==> config.mk <==
export PLATFORM = ihp-sg13g2
export DESIGN_NAME = nand_chain_sweep
export DESIGN_NICKNAME = d
export VERILOG_FILES = /design/src/rtl/nand_chain_sweep.sv
export SDC_FILE = /design/constraint.sdc
export NUM_CORES = 1
export LEC_CHECK = 0
export BUFFER_PORTS_ARGS = -buffer_cell sg13g2_buf_2
export CAP_MARGIN = 15
export CORE_MARGIN = 25
export CORE_UTILIZATION = 61
export CTS_BUF_LIST = sg13g2_buf_16
export CTS_CLUSTER_SIZE = 4
export DETAILED_ROUTE_END_ITERATION = 12
export PLACE_DENSITY = 0.86
export SLEW_MARGIN = 10
export SYNTH_ARGS = -nofsm -noshare
export SYNTH_HDL_FRONTEND = slang
export SYNTH_SLANG_ARGS = --single-unit
==> constraint.sdc <==
create_clock -name clk -period 1.9 [get_ports clk]
set_input_delay 0.19 -clock clk [delete_from_list [all_inputs] [get_ports clk]]
set_output_delay 0.19 -clock clk [all_outputs]
set_load 0.03 [all_outputs]
==> src/rtl/nand_chain_sweep.sv <==
// nand_chain_sweep
//
// Stimulus sequencer and checker for a three-stage cascaded NAND chain
// (e = ~(a&b), f = ~(e&c), g = ~(f&d)). On start it walks the 4-bit vector
// {a,b,c,d} through 0..15. Each vector is held for SETTLE_CYCLES+1 cycles,
// and the chain's e/f/g responses are compared against a golden model in the
// last of those cycles. The sweep reports a mismatch count, the first failing
// vector, and an overall pass flag.
//
// Ports
//   clk              rising-edge clock
//   rst              synchronous, active-high reset
//   start            begin a sweep; only looked at while idle
//   a, b, c, d       stimulus to the chain, vector index = {a,b,c,d}
//   e, f, g          chain responses
//   busy             sweep in progress (WAIT/SAMPLE)
//   done             one-cycle pulse when the sweep completes
//   pass             no mismatches in the last sweep (valid from done)
//   err_count        number of mismatching vectors, 0..16
//   first_fail       index of the first mismatching vector
//   first_fail_valid first_fail holds a captured index
//
// state   | meaning
// --------+---------------------------------------------------------------
// IDLE    | stimulus held at 0, waiting for start
// WAIT    | driving vec, settle counter running down to 0
// SAMPLE  | compare e/f/g against golden, advance vec or finish
// DONE    | done pulse, pass valid, return to IDLE

module nand_chain_sweep #(
    parameter int unsigned SETTLE_CYCLES = 4
) (
    input  logic       clk,
    input  logic       rst,
    input  logic       start,
    output logic       a,
    output logic       b,
    output logic       c,
    output logic       d,
    input  logic       e,
    input  logic       f,
    input  logic       g,
    output logic       busy,
    output logic       done,
    output logic       pass,
    output logic [4:0] err_count,
    output logic [3:0] first_fail,
    output logic       first_fail_valid
);

    localparam logic [7:0] SETTLE_RELOAD = 8'(SETTLE_CYCLES - 1);

    typedef enum logic [1:0] {
        ST_IDLE   = 2'd0,
        ST_WAIT   = 2'd1,
        ST_SAMPLE = 2'd2,
        ST_DONE   = 2'd3
    } state_t;

    state_t     state_q, state_d;
    logic [3:0] vec_q, vec_d;
    logic [7:0] cnt_q, cnt_d;
    logic       busy_d, done_d, pass_d, ffv_d;
    logic [4:0] err_d;
    logic [3:0] ff_d;

    logic xe, xf, xg;
    logic mismatch;

    // Golden chain evaluated on the registered vector, so the comparison
    // sees exactly what the chain is being driven with.
    assign xe       = ~(vec_q[3] & vec_q[2]);
    assign xf       = ~(xe & vec_q[1]);
    assign xg       = ~(xf & vec_q[0]);
    assign mismatch = ({e, f, g} != {xe, xf, xg});

    assign a = vec_q[3];
    assign b = vec_q[2];
    assign c = vec_q[1];
    assign d = vec_q[0];

    always_comb begin
        state_d = state_q;
        vec_d   = vec_q;
        cnt_d   = cnt_q;
        busy_d  = busy;
        done_d  = 1'b0;
        pass_d  = pass;
        err_d   = err_count;
        ff_d    = first_fail;
        ffv_d   = first_fail_valid;

        case (state_q)
            ST_IDLE: begin
                vec_d = 4'd0;
                if (start) begin
                    cnt_d   = SETTLE_RELOAD;
                    busy_d  = 1'b1;
                    err_d   = 5'd0;
                    pass_d  = 1'b0;
                    ff_d    = 4'd0;
                    ffv_d   = 1'b0;
                    state_d = ST_WAIT;
                end
            end

            ST_WAIT: begin
                if (cnt_q == 8'd0) begin
                    state_d = ST_SAMPLE;
                end else begin
                    cnt_d = cnt_q - 8'd1;
                end
            end

            ST_SAMPLE: begin
                if (mismatch) begin
                    err_d = err_count + 5'd1;
                    if (!first_fail_valid) begin
                        ff_d  = vec_q;
                        ffv_d = 1'b1;
                    end
                end
                if (vec_q == 4'd15) begin
                    // pass uses the count already including vector 15
                    state_d = ST_DONE;
                    busy_d  = 1'b0;
                    done_d  = 1'b1;
                    pass_d  = (err_d == 5'd0);
                end else begin
                    vec_d   = vec_q + 4'd1;
                    cnt_d   = SETTLE_RELOAD;
                    state_d = ST_WAIT;
                end
            end

            ST_DONE: begin
                vec_d   = 4'd0;
                state_d = ST_IDLE;
            end

            default: begin
                vec_d   = 4'd0;
                busy_d  = 1'b0;
                state_d = ST_IDLE;
            end
        endcase
    end

    always_ff @(posedge clk) begin
        if (rst) begin
            state_q          <= ST_IDLE;
            vec_q            <= 4'd0;
            cnt_q            <= 8'd0;
            busy             <= 1'b0;
            done             <= 1'b0;
            pass             <= 1'b0;
            err_count        <= 5'd0;
            first_fail       <= 4'd0;
            first_fail_valid <= 1'b0;
        end else begin
            state_q          <= state_d;
            vec_q            <= vec_d;
            cnt_q            <= cnt_d;
            busy             <= busy_d;
            done             <= done_d;
            pass             <= pass_d;
            err_count        <= err_d;
            first_fail       <= ff_d;
            first_fail_valid <= ffv_d;
        end
    end

endmodule
==> ihp-sg13g2_excerpts/config.mk <==
# Some lines of ihp-sg13g2/config.mk
# A value set with ?= is a default, which the design's own settings replace.
export DONT_USE_CELLS += \
sg13g2_lgcp_1 \
sg13g2_sighold \
sg13g2_slgcp_1 \
sg13g2_dfrbp_2
export CORE_MARGIN ?= 17.5
export PLACE_DENSITY ?= 0.65
export MIN_ROUTING_LAYER    ?= Metal2
export MAX_ROUTING_LAYER    ?= Metal5
==> ihp-sg13g2_excerpts/tech.lef <==
# Some lines of ihp-sg13g2/lef/sg13g2_tech.lef
LAYER Metal2
  TYPE ROUTING ;
  DIRECTION VERTICAL ;
  PITCH 0.48 ;
  WIDTH 0.20 ;
END Metal2
LAYER Metal3
  TYPE ROUTING ;
  DIRECTION HORIZONTAL ;
  PITCH 0.42 ;
  WIDTH 0.20 ;
END Metal3
LAYER Metal4
  TYPE ROUTING ;
  DIRECTION VERTICAL ;
  PITCH 0.48 ;
  WIDTH 0.20 ;
END Metal4
LAYER Metal5
  TYPE ROUTING ;
  DIRECTION HORIZONTAL ;
  PITCH 0.42 ;
  WIDTH 0.20 ;
END Metal5
# Some lines of ihp-sg13g2/lef/sg13g2_stdcell.lef
SITE CoreSite
  CLASS CORE ;
  SIZE 0.48 BY 3.78 ;
END CoreSite
==> ihp-sg13g2_excerpts/setRC.tcl <==
# Some lines of ihp-sg13g2/setRC.tcl
# kohm/um and pF/um, for estimates until the routed wires are extracted.
set_layer_rc -layer Metal2 -resistance 2.53519E-03 -capacitance 1.69121E-04
set_layer_rc -layer Metal3 -resistance 1.54329E-03 -capacitance 1.82832E-04
set_layer_rc -layer Metal4 -resistance 6.31424E-04 -capacitance 1.66454E-04
set_layer_rc -layer Metal5 -resistance 6.84051E-04 -capacitance 8.57431E-05
set_wire_rc -signal -resistance 2.07259E-03 -capacitance 1.73072E-04
set_wire_rc -clock -resistance 2.48603E-03 -capacitance 1.44812E-04
==> ihp-sg13g2_excerpts/cells.lib <==
/* An excerpt, not the whole library; the values are those that the flow read. Cells: for some kinds
   of gate, the type with the most instances after synthesis (run 1). Some cells of the worst setup
   path after synthesis (run 1) are included. Some of that path's arcs have their delay table, with
   only the index points near the path's slews and loads. Of an arc's conditions, only those that
   set its delay on the path are kept. Other cells, attributes and tables are omitted. */
/* ihp-sg13g2/lib/sg13g2_stdcell_typ_1p20V_25C.lib */
library (sg13g2_stdcell_typ_1p20V_25C) {
  delay_model : table_lookup;
  capacitive_load_unit (1,pf);
  leakage_power_unit : "1pW";
  time_unit : "1ns";
  voltage_unit : "1V";
  nom_temperature : 25;
  nom_voltage : 1.2;
  operating_conditions (sg13g2_stdcell_typ_1p20V_25C) {
    process : 1;
    temperature : 25;
    voltage : 1.2;
  }
  lu_table_template (TIMING_DELAY_7x7ds1) {
    variable_1 : input_net_transition;
    variable_2 : total_output_net_capacitance;
  }
  cell (sg13g2_a21oi_1) {
    area : 9.072;
    cell_leakage_power : 114.477;
    pin (Y) {
      direction : "output";
      function : "!((A1*A2)+B1)";
      max_capacitance : 0.3;
    }
    pin (A1) {
      direction : "input";
      capacitance : 0.00301392;
    }
    pin (A2) {
      direction : "input";
      capacitance : 0.00304949;
    }
    pin (B1) {
      direction : "input";
      capacitance : 0.00287829;
    }
  }
  cell (sg13g2_a22oi_1) {
    area : 10.8486;
    pin (Y) {
      direction : "output";
      function : "!((A1*A2)+(B1*B2))";
      max_capacitance : 0.3;
      timing () {
        related_pin : "A1";
        timing_sense : negative_unate;
        timing_type : combinational;
        when : "(A2 * B1)";
        cell_fall (TIMING_DELAY_7x7ds1) {
          index_1 ("0.0186, 0.0966, 0.174");
          index_2 ("0.001, 0.0234, 0.039");
          values ( \
            "0.0444888, 0.13967, 0.203851", \
            "0.0760862, 0.181709, 0.246306", \
            "0.0964667, 0.219119, 0.286968" \
          );
        }
      }
    }
    pin (A1) {
      direction : "input";
      capacitance : 0.00310361;
    }
    pin (A2) {
      direction : "input";
      capacitance : 0.00309569;
    }
    pin (B1) {
      direction : "input";
      capacitance : 0.00303787;
    }
    pin (B2) {
      direction : "input";
      capacitance : 0.00301539;
    }
  }
  cell (sg13g2_buf_1) {
    area : 7.2576;
    pin (X) {
      direction : "output";
      function : "A";
      max_capacitance : 0.3;
      timing () {
        related_pin : "A";
        timing_sense : positive_unate;
        timing_type : combinational;
        cell_fall (TIMING_DELAY_7x7ds1) {
          index_1 ("0.0186, 0.0966, 0.174");
          index_2 ("0.0234, 0.039");
          values ( \
            "0.107891, 0.142774", \
            "0.142136, 0.177085", \
            "0.163464, 0.198522" \
          );
        }
      }
    }
    pin (A) {
      direction : "input";
      capacitance : 0.00226339;
    }
  }
  cell (sg13g2_dfrbpq_1) {
    area : 48.9888;
    cell_leakage_power : 510.516;
    pin (Q) {
      direction : "output";
      function : "IQ";
      max_capacitance : 0.3;
      timing () {
        related_pin : "CLK";
        timing_sense : non_unate;
        timing_type : rising_edge;
        cell_rise (TIMING_DELAY_7x7ds1) {
          index_1 ("0.0186, 0.0966, 0.174");
          index_2 ("0.0234, 0.039, 0.0648, 0.108");
          values ( \
            "0.221556, 0.264872, 0.336742, 0.456284", \
            "0.259702, 0.303134, 0.374646, 0.494267", \
            "0.28525, 0.328671, 0.400172, 0.519756" \
          );
        }
      }
    }
    pin (CLK) {
      direction : "input";
      capacitance : 0.00276968;
    }
    pin (D) {
      direction : "input";
      capacitance : 0.00141962;
    }
    pin (RESET_B) {
      direction : "input";
      capacitance : 0.00508666;
    }
    ff (IQ,IQN) {
      clear : "RESET_B'";
      clocked_on : "CLK";
      next_state : "D";
    }
  }
  cell (sg13g2_nand2_1) {
    area : 7.2576;
    pin (Y) {
      direction : "output";
      function : "!(A*B)";
      max_capacitance : 0.3;
      timing () {
        related_pin : "B";
        timing_sense : negative_unate;
        timing_type : combinational;
        cell_fall (TIMING_DELAY_7x7ds1) {
          index_1 ("0.174, 0.3294");
          index_2 ("0.001, 0.0234");
          values ( \
            "0.0739712, 0.196359", \
            "0.0923331, 0.247586" \
          );
        }
      }
    }
    pin (A) {
      direction : "input";
      capacitance : 0.00288593;
    }
    pin (B) {
      direction : "input";
      capacitance : 0.00297812;
    }
  }
  cell (sg13g2_nor2_1) {
    area : 7.2576;
    cell_leakage_power : 82.9235;
    pin (Y) {
      direction : "output";
      function : "!(A+B)";
      max_capacitance : 0.3;
    }
    pin (A) {
      direction : "input";
      capacitance : 0.00304068;
    }
    pin (B) {
      direction : "input";
      capacitance : 0.00291906;
    }
  }
  cell (sg13g2_nor4_1) {
    area : 10.8864;
    pin (Y) {
      direction : "output";
      function : "!(A+B+C+D)";
      max_capacitance : 0.3;
      timing () {
        related_pin : "C";
        timing_sense : negative_unate;
        timing_type : combinational;
        cell_rise (TIMING_DELAY_7x7ds1) {
          index_1 ("0.0186, 0.0966, 0.174, 0.3294");
          index_2 ("0.001, 0.0234");
          values ( \
            "0.0976314, 0.364548", \
            "0.121566, 0.390387", \
            "0.138547, 0.414868", \
            "0.163263, 0.464243" \
          );
        }
      }
    }
    pin (A) {
      direction : "input";
      capacitance : 0.00298675;
    }
    pin (B) {
      direction : "input";
      capacitance : 0.003003;
    }
    pin (C) {
      direction : "input";
      capacitance : 0.00297233;
    }
    pin (D) {
      direction : "input";
      capacitance : 0.00283259;
    }
  }
  cell (sg13g2_o21ai_1) {
    area : 9.072;
    cell_leakage_power : 126.64;
    pin (Y) {
      direction : "output";
      function : "!((A1+A2)*B1)";
      max_capacitance : 0.3;
    }
    pin (A1) {
      direction : "input";
      capacitance : 0.00337155;
    }
    pin (A2) {
      direction : "input";
      capacitance : 0.0033406;
    }
    pin (B1) {
      direction : "input";
      capacitance : 0.00320963;
    }
  }
}
# Yosys cells after proc, flatten, opt, wreduce, memory -nomap -nowiden
# Cells that the tools add are included.
[classes] addsub=3 n_eq_ne=12 muxes=27 bitwise=7 reduce_logical=15
[op_table] cell="two-way mux 8 bit" count=3
[op_table] cell="one-hot mux 8 bit (3 select lines)" count=1
[op_table] cell="two-way mux 4 bit" count=4
[op_table] cell="one-hot mux 4 bit (2 select lines)" count=2
[op_table] cell="two-way mux 5 bit" count=3
[op_table] cell="!= test 2 bit, second input constant" count=7
[op_table] cell="one-hot mux 5 bit (2 select lines)" count=1
[op_table] cell="logical NOT 8 bit" count=1
[op_table] cell="one-hot mux 2 bit (4 select lines)" count=1
[op_table] cell="AND reduction 4 bit" count=2
[op_table] cell="subtractor 8 x 1 -> 8 bit, second input constant" count=1
[op_table] cell="two-way mux 1 bit" count=6
[op_table] cell="two-way mux 2 bit" count=3
[op_table] cell="one-hot mux 1 bit (2 select lines)" count=3
[op_table] cell="AND reduction 2 bit" count=3
[op_table] cell="AND reduction 3 bit" count=2
[op_table] cell="adder 5 x 1 -> 5 bit, second input constant" count=1
[op_table] cell="logical NOT 5 bit" count=1
[op_table] cell="adder 4 x 1 -> 4 bit, second input constant" count=1
[op_table] cell="== test 2 bit, second input constant" count=2
[op_table] cell="== test 4 bit, second input constant" count=1
[op_table] cell="NOT 1 bit" count=4
[op_table] cell="nonzero test 2 bit" count=2
[op_table] cell="OR reduction 2 bit" count=2
[op_table] cell="5 further kinds" count=7
[totals] regBits=27 inputBits=6

# Longest topological paths before layout
# Gate-level depths: netlist (run 1).
[depth] depth_word=12 depth_mapped=7

# Least setup slack after synthesis (run 1)
# OpenSTA, ideal clock, no wires.
[synth_timing] path_kind="register to register" startpoint="reg vec_q[3]" endpoint="reg first_fail[1]" t_arrival_ps=1131 required_ps=1781 setup_slack_ps=650 stages_incl_launch_ff=8 period_less_slack_ps=1250 path_cell_list="dfrbpq_1 nand2_1 a22oi_1 a22oi_1 buf_1 nor4_1 nor2_1 a21o_1"
[synth_between] elab_chain_len=9
[synth_rtl] element="from (decl)" line_no="61" source="logic [3:0] vec_q, vec_d;"
[synth_rtl] element="from (signal assigned)" line_no="162" source="vec_q <= vec_d;"
[synth_rtl] element="AND 1 bit (*)" line_no="72" source="assign xe = ~(vec_q[3] & vec_q[2]);"
[synth_rtl] element="NOT 1 bit (*)" line_no="72"
[synth_rtl] element="AND 1 bit" line_no="73" source="assign xf = ~(xe & vec_q[1]);"
[synth_rtl] element="NOT 1 bit" line_no="73"
[synth_rtl] element="AND 1 bit" line_no="74" source="assign xg = ~(xf & vec_q[0]);"
[synth_rtl] element="NOT 1 bit" line_no="74"
[synth_rtl] element="!= test 3 bit (*)" line_no="75" source="assign mismatch = ({e, f, g} != {xe, xf, xg});"
[synth_rtl] element="!= test 2 bit (no line) (*)"
[synth_rtl] element="AND reduction 4 bit (no line) (*)"
[synth_rtl] element="to (signal assigned)" line_no="158" source="first_fail <= 4'd0;"
[synth_rtl] element="to (signal assigned)" line_no="168" source="first_fail <= ff_d;"
[synth_rtl] element="to (decl)" line_no="47" source="output logic [3:0] first_fail,"
# Mark *: on every way between the ends. The rest lies on a longest branch, timed or not.
# A chain may end at the register's enable or synchronous reset.

# Final worst setup path (run 1)
[layout_timing] startpoint="reg vec_q[3]" endpoint="reg first_fail[3]"
[layout_between] elab_chain_len=9
[layout_rtl] element="AND 1 bit" line_no="72"
[layout_rtl] element="NOT 1 bit" line_no="72"
[layout_rtl] element="AND 1 bit" line_no="73"
[layout_rtl] element="NOT 1 bit" line_no="73"
[layout_rtl] element="AND 1 bit" line_no="74"
[layout_rtl] element="NOT 1 bit" line_no="74"
[layout_rtl] element="!= test 3 bit" line_no="75"
[layout_rtl] element="!= test 2 bit (no line)"
[layout_rtl] element="AND reduction 4 bit (no line)"
# Parallel ways exist; a longest one is shown, timed or not. The select of a mux whose other input is x is not followed.

# Use of the excerpt's cells after synthesis (run 1)
[synth_cells_by_type] cell_type="dfrbpq_1" count=27 total_area_um2=1322.7
[synth_cells_by_type] cell_type="a21oi_1" count=22 total_area_um2=199.6
[synth_cells_by_type] cell_type="o21ai_1" count=21 total_area_um2=190.5
[synth_cells_by_type] cell_type="nor2_1" count=18 total_area_um2=130.6
[synth_cells_by_type] cell_type="nand2_1" count=15 total_area_um2=108.9
[synth_cells_by_type] cell_type="a22oi_1" count=6 total_area_um2=65.1
[synth_cells_by_type] cell_type="buf_1" count=4 total_area_um2=29.0
[synth_cells_by_type] cell_type="nor4_1" count=3 total_area_um2=32.7
[synth_cells_by_type] cell_type="other types (21)" count=62 total_area_um2=611.5
[synth_cells_by_type] cell_type="total" count=178 total_area_um2=2690.5

# Slew, load and delay along the worst setup path after synthesis (run 1)
# OpenSTA, ideal clock, no wires.
[synth_path_start] path_kind="register to register" launch_clock_arrival_ns=0.0000
[synth_arcs] cell_type="dfrbpq_1" arc="CLK to Q" edge_in_out="rise to rise" input_slew_ns=0.0000 fanout=7 load_cap_pF=0.0483 arc_delay_ns=0.2817 out_arrival_ns=0.2817
[synth_arcs] cell_type="nand2_1" arc="B to Y" edge_in_out="rise to fall" input_slew_ns=0.2030 fanout=3 load_cap_pF=0.0086 arc_delay_ns=0.1208 out_arrival_ns=0.4026
[synth_arcs] cell_type="a22oi_1" arc="B1 to Y" edge_in_out="fall to rise" input_slew_ns=0.0902 fanout=1 load_cap_pF=0.0031 arc_delay_ns=0.0978 out_arrival_ns=0.5004
[synth_arcs] cell_type="a22oi_1" arc="A1 to Y" edge_in_out="rise to fall" input_slew_ns=0.0758 fanout=2 load_cap_pF=0.0044 arc_delay_ns=0.0835 out_arrival_ns=0.5839
[synth_arcs] cell_type="buf_1" arc="A to X" edge_in_out="fall to fall" input_slew_ns=0.0613 fanout=10 load_cap_pF=0.0306 arc_delay_ns=0.1428 out_arrival_ns=0.7267
[synth_arcs] cell_type="nor4_1" arc="C to Y" edge_in_out="fall to rise" input_slew_ns=0.1016 fanout=3 load_cap_pF=0.0090 arc_delay_ns=0.2193 out_arrival_ns=0.9460
[synth_arcs] cell_type="nor2_1" arc="A to Y" edge_in_out="rise to fall" input_slew_ns=0.2150 fanout=1 load_cap_pF=0.0026 arc_delay_ns=0.0789 out_arrival_ns=1.0249
[synth_arcs] cell_type="a21o_1" arc="B1 to X" edge_in_out="fall to fall" input_slew_ns=0.0529 fanout=1 load_cap_pF=0.0014 arc_delay_ns=0.1056 out_arrival_ns=1.1305
[synth_capture] t_arrival_ns=1.1305 required_ns=1.7806 setup_slack_ns=0.6501

==> impl_metrics.env, run 1 <==
export IMPL_status="complete, no violations"
export IMPL_slew_headroom_pct=87.39
export IMPL_vias_per_cell=6.073
export IMPL_whs_ns=0.2512
export IMPL_drt_metal2_wl_um=3150
export IMPL_skew_ns=0.001052
export IMPL_cp_depth=7
export IMPL_highest_layer="Metal4"
export IMPL_crit_family="simple AND/OR/NAND/NOR gates"
export IMPL_root_buffer="buf_16"
export IMPL_cp_start_kind="flip-flop"
export IMPL_coreArea_mm2=0.004226
export IMPL_slowest_stage="dfrbpq_1"
export IMPL_antenna_found_initial=0
export IMPL_crit_path_end_kind="flip-flop"
export IMPL_hold_depth=2
export IMPL_dp_hpwl_um=4088
export IMPL_cts_sinks=27
export IMPL_postCtsResizedCells=0
export IMPL_cts_made_buffers=5
export IMPL_cts_tree="built"
export IMPL_required_ns=1.92
export IMPL_num_vias=1409
export IMPL_grt_pass1_vias=1411
export IMPL_reg2regPathDepth=7
export IMPL_timing_critical_path_buf_inv=1
export IMPL_placementRows=17
export IMPL_critPathKind="flip-flop to flip-flop"
export IMPL_min_period_ns=1.450
export IMPL_setup_violations=0
export IMPL_grt_pass1_wl_um=8964
export IMPL_nWellTaps=0
export IMPL_worstMarginPinSlew_ns=0.3163
export IMPL_syn_inst=178
export IMPL_fin_crit_sh_pct=76.30
export IMPL_initial_core_util_pct=63.68
export IMPL_n_fill_cell=174
export IMPL_grt_max_degree=9
export IMPL_grt_usage_pct=5.741
export IMPL_grt_ovfl_total=0
export IMPL_worstPathCellList="nand2_1 -> a22oi_1 -> a22oi_1 -> buf_1 -> nand2b_1 -> nor2_1 -> a21o_1"
export IMPL_final_nets=239
export IMPL_drv_cap=0
export IMPL_drv_fanout=0
export IMPL_cts_hold_buffers=0
export IMPL_synth_cell_type_count=29
export IMPL_drtPass1Iterations=4
export IMPL_ios=23
export IMPL_wl_per_cell_um=23.43
export IMPL_layout_drive_gt1_share_pct=14.66
export IMPL_slowest_delay_ns=0.25
export IMPL_drt_total_wl_um=5435
export IMPL_clk_latency_ns=0.13
export IMPL_p_leak_uw=0.07918
export IMPL_utilization_pct=78.32
export IMPL_h_tree_depth=2
export IMPL_synthesis_area_mm2=0.002691
export IMPL_synth_area_per_cell_um2=15.12
export IMPL_initialDrtViolationCount=98
export IMPL_ir_drop_mv=6.056
export IMPL_drtAntennaViolNets=0
export IMPL_die_width_um=116.4
export IMPL_setup_tns_final_ns=0
export IMPL_antenna_cells=0
export IMPL_slew_violations=0
export IMPL_cpMostUsedCell="a22oi_1"
export IMPL_fmax_mhz=689.8
export IMPL_place_gp_congestion=0.4723
export IMPL_clockBufferDepth=2
export IMPL_ys_seq_elements=27
export IMPL_route_metal3_wl_um=1945
export IMPL_cts_setup_buffers=0
export IMPL_clkSlewWorstSetupHoldPaths_ns=0.02
export IMPL_wl_metal4_um=339
export IMPL_port_buffer_count=22
export IMPL_hold_violations=0
export IMPL_die_area_mm2=0.01355
export IMPL_area_growth_pct=22.99
export IMPL_cp_max_fo=8
export IMPL_hp_class="input port to flip-flop"
export IMPL_yosysSeqAreaShare_pct=49.16
export IMPL_p_per_area_mw_per_mm2=470.8
export IMPL_cp_arrival_ns=1.46
export IMPL_drc=0
export IMPL_fp_dieH_um=116.4
export IMPL_yosysWarnings=1
export IMPL_rsz0062_at_grt="no"
cell type report:
class / count / area (µm²) / area share, %
repair buffers: 27 / 235.9 / 7.127
multi-input cells: 133 / 1257 / 37.99
tie cells: 27 / 196.0 / 5.921
clock inverters: 1 / 5.443 / 0.1645
inverters: 12 / 65.32 / 1.974
flip-flops and latches: 27 / 1323 / 39.97
clock buffers: 5 / 226.8 / 6.853
cell usage after synthesis:
library cell / n / share of area (%)
mux2_2: 1 / 0.74
and2_2: 1 / 0.40
or2_1: 2 / 0.67
and2_1: 5 / 1.7
nor4_1: 3 / 1.2
nor2_1: 18 / 4.9
o21ai_1: 21 / 7.1
nor2_2: 1 / 0.40
nand3b_1: 2 / 0.94
or3_2: 2 / 1.1
buf_1: 4 / 1.1
tiehi: 1 / 0.27
dfrbpq_1: 27 / 49
a21oi_1: 22 / 7.4
mux2_1: 1 / 0.67
buf_2: 1 / 0.34
inv_1: 12 / 2.4
nor3_1: 5 / 1.7
nand2b_1: 2 / 0.67
a221oi_1: 1 / 0.54
a21o_1: 6 / 2.8
xor2_1: 1 / 0.54
nand2_2: 1 / 0.40
nor4_2: 1 / 0.81
nand2_1: 15 / 4.0
nand4_1: 3 / 1.2
nor2b_1: 7 / 2.4
nand3_1: 6 / 2.0
a22oi_1: 6 / 2.4
placed cells by master, fill, tap and decap left out, types with 7 or more instances in the layout:
| cell | n |
|---|---|
| dfrbpq_1 | 27 |
| tiehi | 27 |
| a21oi_1 | 22 |
| buf_2 | 22 |
| o21ai_1 | 21 |
| nor2_1 | 18 |
| nand2_1 | 15 |
| inv_1 | 13 |
| nor2b_1 | 7 |
routing by layer:
| layer | track usage, % | up-vias |
|---|---|---|
| Metal4 | 0.4057 | 0 |
| Metal2 | 16.50 | 628 |
| Metal1 | - | 725 |
| Metal3 | 7.228 | 56 |
| Metal5 | 0 | - |
power by group:
part / total [µW] / internal (µW) / switching (µW)
sequential: 838 / 812 / 25.1
combinational: 179 / 66.7 / 112
clock: 542 / 385 / 157
total: 1560 / 1260 / 294
final timing paths:
kind | from | end | slack [ns]
max reg2reg | vec_q[3] | first_fail[3] | 0.45
min reg2reg | cnt_q[7] | cnt_q[7] | 0.30
min | rst | busy | 0.25
max | vec_q[3] | first_fail[3] | 0.45
per-stage QoR:
stage,power [µW],setup slack (ns),area (µm²),std cells
floorplan,967.8,0.6501,2879,204
global placement,1006,0.5643,3077,226
detailed placement,1016,0.4757,3077,226
CTS,1561,0.4593,3309,232
global route,1613,0.3163,3309,232
finish,1558,0.4503,3309,232
worst reg2reg max path: cells and delay by family (launching register included):
family                 cells  stage delay [ns]
AO/OA/AOI/OAI              3             0.43
buffers and inverters      1             0.18
flip-flops                 1             0.25
AND/OR/NAND/NOR            3             0.47
logic make-up (layout without fill, tap and decap cells):
family,after synthesis,after routing,synth area share [%]
buffers and inverters,17,45,3.844
AO/OA/AOI/OAI,56,56,20.29
flip-flops,27,27,49.16
other,1,27,0.2697
multiplexers,2,2,1.416
AND/OR/NAND/NOR,74,74,24.48
XOR/XNOR,1,1,0.5395
registers in the layout, indices dropped and copies added (netlist names):
signal / count
busy: 1
cnt_q: 8
done: 1
err_count: 5
first_fail: 4
first_fail_valid: 1
pass: 1
state_q: 2
vec_q: 4
No activity file was read; power rests on OpenSTA's default activity.
==> inputs of run 2 (changes only) <==
Settings changed: CORE_UTILIZATION 61 to 57, PLACE_DENSITY 0.86 to 0.81.
Clock period 1.9 ns to 1.4 ns, I/O delays scaled along.
==> run 2 against run 1 <==
Against the previous run: power is 36% higher; register-to-register slack worse by 0.34 ns; worst hold slack worse by 0.050 ns; sequential cell count stayed put; sequential power is 36% higher.
==> impl_metrics.env, run 2 (synthesized netlist as in run 1, its figures left out) <==
export IMPL_status="complete, no violations"
export IMPL_grt_pass1_vias=1360
export IMPL_cts_setup_buffers=0
export IMPL_hp_class="input port to flip-flop"
export IMPL_drc=0
export IMPL_place_gp_congestion=0.5041
export IMPL_p_leak_uw=0.08020
export IMPL_setup_tns_final_ns=0
export IMPL_seq_power_share_pct=53.6
export IMPL_drv_cap=0
export IMPL_h_tree_depth=2
export IMPL_clockBufferDepth=2
export IMPL_slowest_stage="a22oi_1"
export IMPL_regArea_mm2=0.001323
export IMPL_ios=23
export IMPL_clk_latency_ns=0.13
export IMPL_fmax_mhz=777.6
export IMPL_ir_drop_mv=6.394
export IMPL_timing_critical_path_buf_inv=1
export IMPL_regMostFlops="cnt_q"
export IMPL_slowest_delay_ns=0.22
export IMPL_final_nets=248
export IMPL_worstSetupEndpoint="err_count[3]"
export IMPL_grt_max_degree=9
export IMPL_crit_family="compound AO/OA/AOI/OAI gates"
export IMPL_n_fill_cell=205
export IMPL_critPathKind="flip-flop to flip-flop"
export IMPL_drv_fanout=0
export IMPL_cts_tree="built"
export IMPL_skew_ns=0.002463
export IMPL_drtPass1Iterations=4
export IMPL_slew_headroom_pct=88.33
export IMPL_r2r_slack_ns=0.11
export IMPL_multi_input_area_mm2=0.001257
export IMPL_hold_violations=0
export IMPL_worstPathCellList="nand2_1 -> a21o_1 -> a22oi_1 -> buf_1 -> o21ai_1 -> a21oi_1 -> or2_1"
export IMPL_initialDrtViolationCount=124
export IMPL_die_area_mm2=0.01409
export IMPL_r2r_end="err_count[3]"
export IMPL_min_period_ns=1.286
export IMPL_power_uw=2117
export IMPL_fin_crit_sh_pct=91.86
export IMPL_grt_ovfl_total=0
export IMPL_cts_hold_buffers=0
export IMPL_pre_cts_ws_ns=0.06989
export IMPL_drt_total_wl_um=5178
export IMPL_r2r_start="vec_q[3]"
export IMPL_cp_depth=7
export IMPL_cp_arrival_ns=1.30
export IMPL_cp_start_kind="flip-flop"
export IMPL_postCtsResizedCells=0
export IMPL_slew_violations=0
export IMPL_placementRows=17
export IMPL_fp_dieH_um=118.7
export IMPL_place_inst=234
export IMPL_layout_common_cells="dfrbpq_1 (27), tiehi (27), a21oi_1 (22), buf_2 (22), o21ai_1 (21)"
export IMPL_rsz0062_at_grt="no"
export IMPL_drtAntennaViolNets=0
export IMPL_crit_path_end_kind="flip-flop"
export IMPL_area_growth_pct=25.42
export IMPL_pwr_share_comb_pct=11.5
export IMPL_clkSlewWorstSetupHoldPaths_ns=0.02
export IMPL_coreArea_mm2=0.004380
export IMPL_reg_top3="cnt_q (8), err_count (5)"
export IMPL_largest_reg_flops=8
export IMPL_p_sw_share_pct=18.87
export IMPL_setup_violations=0
export IMPL_die_width_um=118.7
export IMPL_pwr_share_clk_pct=34.9
export IMPL_internal_power_uw=1718
export IMPL_p_sw_uw=399.7
export IMPL_cts_sinks=27
export IMPL_reg2regPathDepth=7
export IMPL_grt_pass1_wl_um=8366
export IMPL_nWellTaps=0
export IMPL_setup_ws_ns=0.1139
export IMPL_layout_drive_gt1_share_pct=14.11
export IMPL_wl_per_cell_um=21.49
export IMPL_num_vias=1404
export IMPL_root_buffer="buf_16"
export IMPL_grt_usage_pct=5.187
export IMPL_vias_per_cell=5.826
export IMPL_p_per_area_mw_per_mm2=627.4
export IMPL_final_cells=241
export IMPL_required_ns=1.41
export IMPL_antenna_cells=0
export IMPL_dp_hpwl_um=4051
export IMPL_antenna_found_initial=0
export IMPL_cp_max_fo=6
export IMPL_port_buffer_count=22
export IMPL_cts_made_buffers=5
export IMPL_startpoint="vec_q[3]"
export IMPL_worstMarginPinSlew_ns=0.2926
export IMPL_initial_core_util_pct=61.43
## run 2: routing by layer
metal / share of wire [%] / track usage [%] / routed length (µm)
Metal2: 58 / 14.22 / 2988
Metal3: 38 / 7.141 / 1974
Metal4: 4.2 / 0.2659 / 216
Metal5: 0 / 0 / 0
## run 2: worst min path at each step
stage / slack (ns) / to / start / cells after the start
finish: 0.20 / busy / rst / 2
CTS: 0.19 / busy / rst / 2
global placement: 0.31 / err_count[4] / err_count[4] / 2
floorplan: 0.27 / cnt_q[7] / cnt_q[7] / 2
detailed placement: 0.32 / cnt_q[7] / cnt_q[7] / 2
global route: 0.19 / busy / rst / 2
## run 2: area by class of cell
type	count	area share (%)
Clock buffer	5	6.720
Clock inverter	1	0.1613
Inverter	12	1.935
Multi-Input combinational cell	133	37.26
Sequential cell	27	39.19
Tie cell	27	5.806
Timing Repair Buffer	36	8.925
## run 2: through the flow
stage | hold slack, ns | util [%] | instance area [µm²]
global placement | 0.3065 | 71.58 | 3135
detailed placement | 0.3150 | 71.58 | 3135
global route | 0.1929 | 77.05 | 3375
finish | 0.2015 | 77.05 | 3375
CTS | 0.1863 | 76.88 | 3368
floorplan | 0.2681 | - | 2879
## run 2: power groups by stage
| stage | logic, µW | registers, µW | clock network (µW) |
|---|---|---|---|
| after global routing | 270 | 1140 | 783 |
| after global placement | 231 | 1140 | 0 |
| after detailed placement | 236 | 1140 | 0 |
| final | 243 | 1140 | 739 |
| after floorplan | 160 | 1150 | 0 |
| after CTS | 237 | 1130 | 751 |
==> inputs of run 3 (changes only) <==
Settings changed: BUFFER_PORTS_ARGS -buffer_cell sg13g2_buf_2 to -buffer_cell sg13g2_buf_4, CTS_CLUSTER_DIAMETER set to 120, CTS_CLUSTER_SIZE 4 to 6.
==> run 3 against run 2 <==
Against the previous run: die area unchanged; critical path depth shrank 1; register-to-register slack worse by 0.03 ns; first-iteration DRC count decreased by 23%; clock-buffer cell count unchanged; sequential power about the same; critical path type unchanged.
==> impl_metrics.env, run 3 (synthesized netlist as in run 1, its figures left out) <==
export IMPL_status="complete, no violations"
export IMPL_cts_made_buffers=5
export IMPL_startpoint="cnt_q[1]"
export IMPL_r2r_slack_ns=0.08
export IMPL_cp_arrival_ns=1.33
export IMPL_drtAntennaViolNets=0
export IMPL_cp_start_kind="flip-flop"
export IMPL_cp_max_fo=6
export IMPL_grt_pass1_vias=1419
export IMPL_grt_max_degree=9
export IMPL_cpMostUsedCell="o21ai_1"
export IMPL_fmax_mhz=757.5
export IMPL_utilization_pct=79.78
export IMPL_antenna_found_initial=0
export IMPL_reg2regPathDepth=6
export IMPL_drtPass1Iterations=4
export IMPL_drt_total_wl_um=5172
export IMPL_die_area_mm2=0.01409
export IMPL_p_leak_uw=0.07807
export IMPL_rsz0062_at_grt="yes"
export IMPL_clockBufferDepth=2
export IMPL_root_buffer="buf_16"
export IMPL_h_tree_depth=2
export IMPL_slew_violations=0
export IMPL_seq_power_share_pct=53.3
export IMPL_cts_tree="built"
export IMPL_ir_drop_mv=5.149
export IMPL_drv_cap=0
export IMPL_port_buffer_count=22
export IMPL_layout_drive_gt1_share_pct=14.11
export IMPL_ios=23
export IMPL_crit_path_end_kind="flip-flop"
export IMPL_worstMarginPinSlew_ns=0.3109
export IMPL_fp_dieH_um=118.7
export IMPL_hold_violations=0
export IMPL_nWellTaps=0
export IMPL_die_width_um=118.7
export IMPL_initialDrtViolationCount=95
export IMPL_layout_common_cells="dfrbpq_1 (27), tiehi (27), a21oi_1 (22), buf_4 (22), o21ai_1 (21)"
export IMPL_dp_hpwl_um=4078
export IMPL_slowest_delay_ns=0.27
export IMPL_p_per_area_mw_per_mm2=609.4
export IMPL_vias_per_cell=5.983
export IMPL_worstHoldEndpoint="cnt_q[5]"
export IMPL_p_sw_share_pct=18.75
export IMPL_r2r_end="cnt_q[6]"
export IMPL_place_inst=233
export IMPL_n_fill_cell=190
export IMPL_clk_latency_ns=0.13
export IMPL_p_sw_uw=399.2
export IMPL_wl_per_cell_um=21.46
export IMPL_setup_violations=0
export IMPL_num_vias=1442
export IMPL_r2r_start="cnt_q[1]"
export IMPL_grt_usage_pct=5.310
export IMPL_setup_tns_final_ns=0
export IMPL_largest_reg_flops=8
export IMPL_placementRows=17
export IMPL_slowest_stage="nor4_2"
export IMPL_whs_ns=0.1703
export IMPL_skew_ns=0.001738
export IMPL_drc=0
export IMPL_min_from="rst"
export IMPL_hold_depth=2
export IMPL_grt_pass1_wl_um=8395
export IMPL_drv_fanout=0
export IMPL_critPathKind="flip-flop to flip-flop"
export IMPL_slew_headroom_pct=87.60
export IMPL_area_growth_pct=29.87
export IMPL_clkSlewWorstSetupHoldPaths_ns=0.02
export IMPL_internal_power_uw=1730
export IMPL_pwr_share_clk_pct=34.6
export IMPL_coreArea_mm2=0.004380
export IMPL_initial_core_util_pct=61.43
export IMPL_min_period_ns=1.320
export IMPL_fin_crit_sh_pct=94.30
export IMPL_pwr_share_comb_pct=12.1
export IMPL_grt_ovfl_total=0
export IMPL_required_ns=1.41
export IMPL_reg_top3="cnt_q (8), err_count (5)"
export IMPL_worstPathCellList="nor4_2 -> nand2_2 -> o21ai_1 -> and2_2 -> o21ai_1 -> a21oi_1"
export IMPL_antenna_cells=0
export IMPL_regMostFlops="cnt_q"
export IMPL_place_gp_congestion=0.5033
export IMPL_final_cells=241
export IMPL_cts_sinks=27
export IMPL_hp_class="input port to flip-flop"
export IMPL_final_nets=248
==> run 3: final cells by class <==
type | count | area, µm² | area share [%]
multi-input combinational | 133 | 1257 | 35.98
clock inverter | 1 | 5.443 | 0.1558
timing repair buffer | 36 | 420.9 | 12.05
tie | 27 | 196.0 | 5.607
inverter | 12 | 65.32 | 1.869
sequential | 27 | 1323 | 37.85
clock buffer | 5 | 226.8 | 6.490
==> run 3: per-stage QoR <==
stage	setup slack (ns)	total power, µW	cell area [µm²]
3_5_place_dp	0.08681	1392	3248
2_1_floorplan	0.1501	1313	2879
5_1_grt	-0.01982	2203	3495
3_3_place_gp	0.1662	1382	3248
4_1_cts	0.07485	2134	3480
6_report	0.07984	2130	3495
==> run 3: timing repair <==
item,CTS,global route
endpoints found under the setup margin,0,11
hold buffers,0,0
gates resized for setup,0,0
setup buffers,0,2
==> run 3: worst max path at each step <==
stage,endpoint,slack (ns),depth (start not counted)
after detailed placement,cnt_q[6],0.09,6
final,cnt_q[6],0.08,6
after CTS,cnt_q[6],0.07,6
after floorplan,first_fail[1],0.15,7
after global placement,cnt_q[6],0.17,6
after global routing,first_fail[0],-0.02,6
==> run 3: critical path, delay by kind of cell, from the launching register on <==
kind / cells / cell delay [ns]
simple gates: 3 / 0.60
flops: 1 / 0.21
compound gates: 3 / 0.39
==> run 3: power by group through the flow <==
stage,combinational (µW),clock [µW],sequential (µW)
after floorplan,160,0,1150
after global placement,241,0,1140
after detailed placement,249,0,1140
after CTS,252,747,1140
after global routing,283,779,1140
final,258,736,1140
==> run 3: layer usage <==
layer | wire [µm] | GRT usage, % | up-vias
Metal1 | - | - | 743
Metal2 | 2787 | 14.26 | 639
Metal3 | 2058 | 7.473 | 60
Metal4 | 327 | 0.3656 | 0
Metal5 | 0 | 0 | -
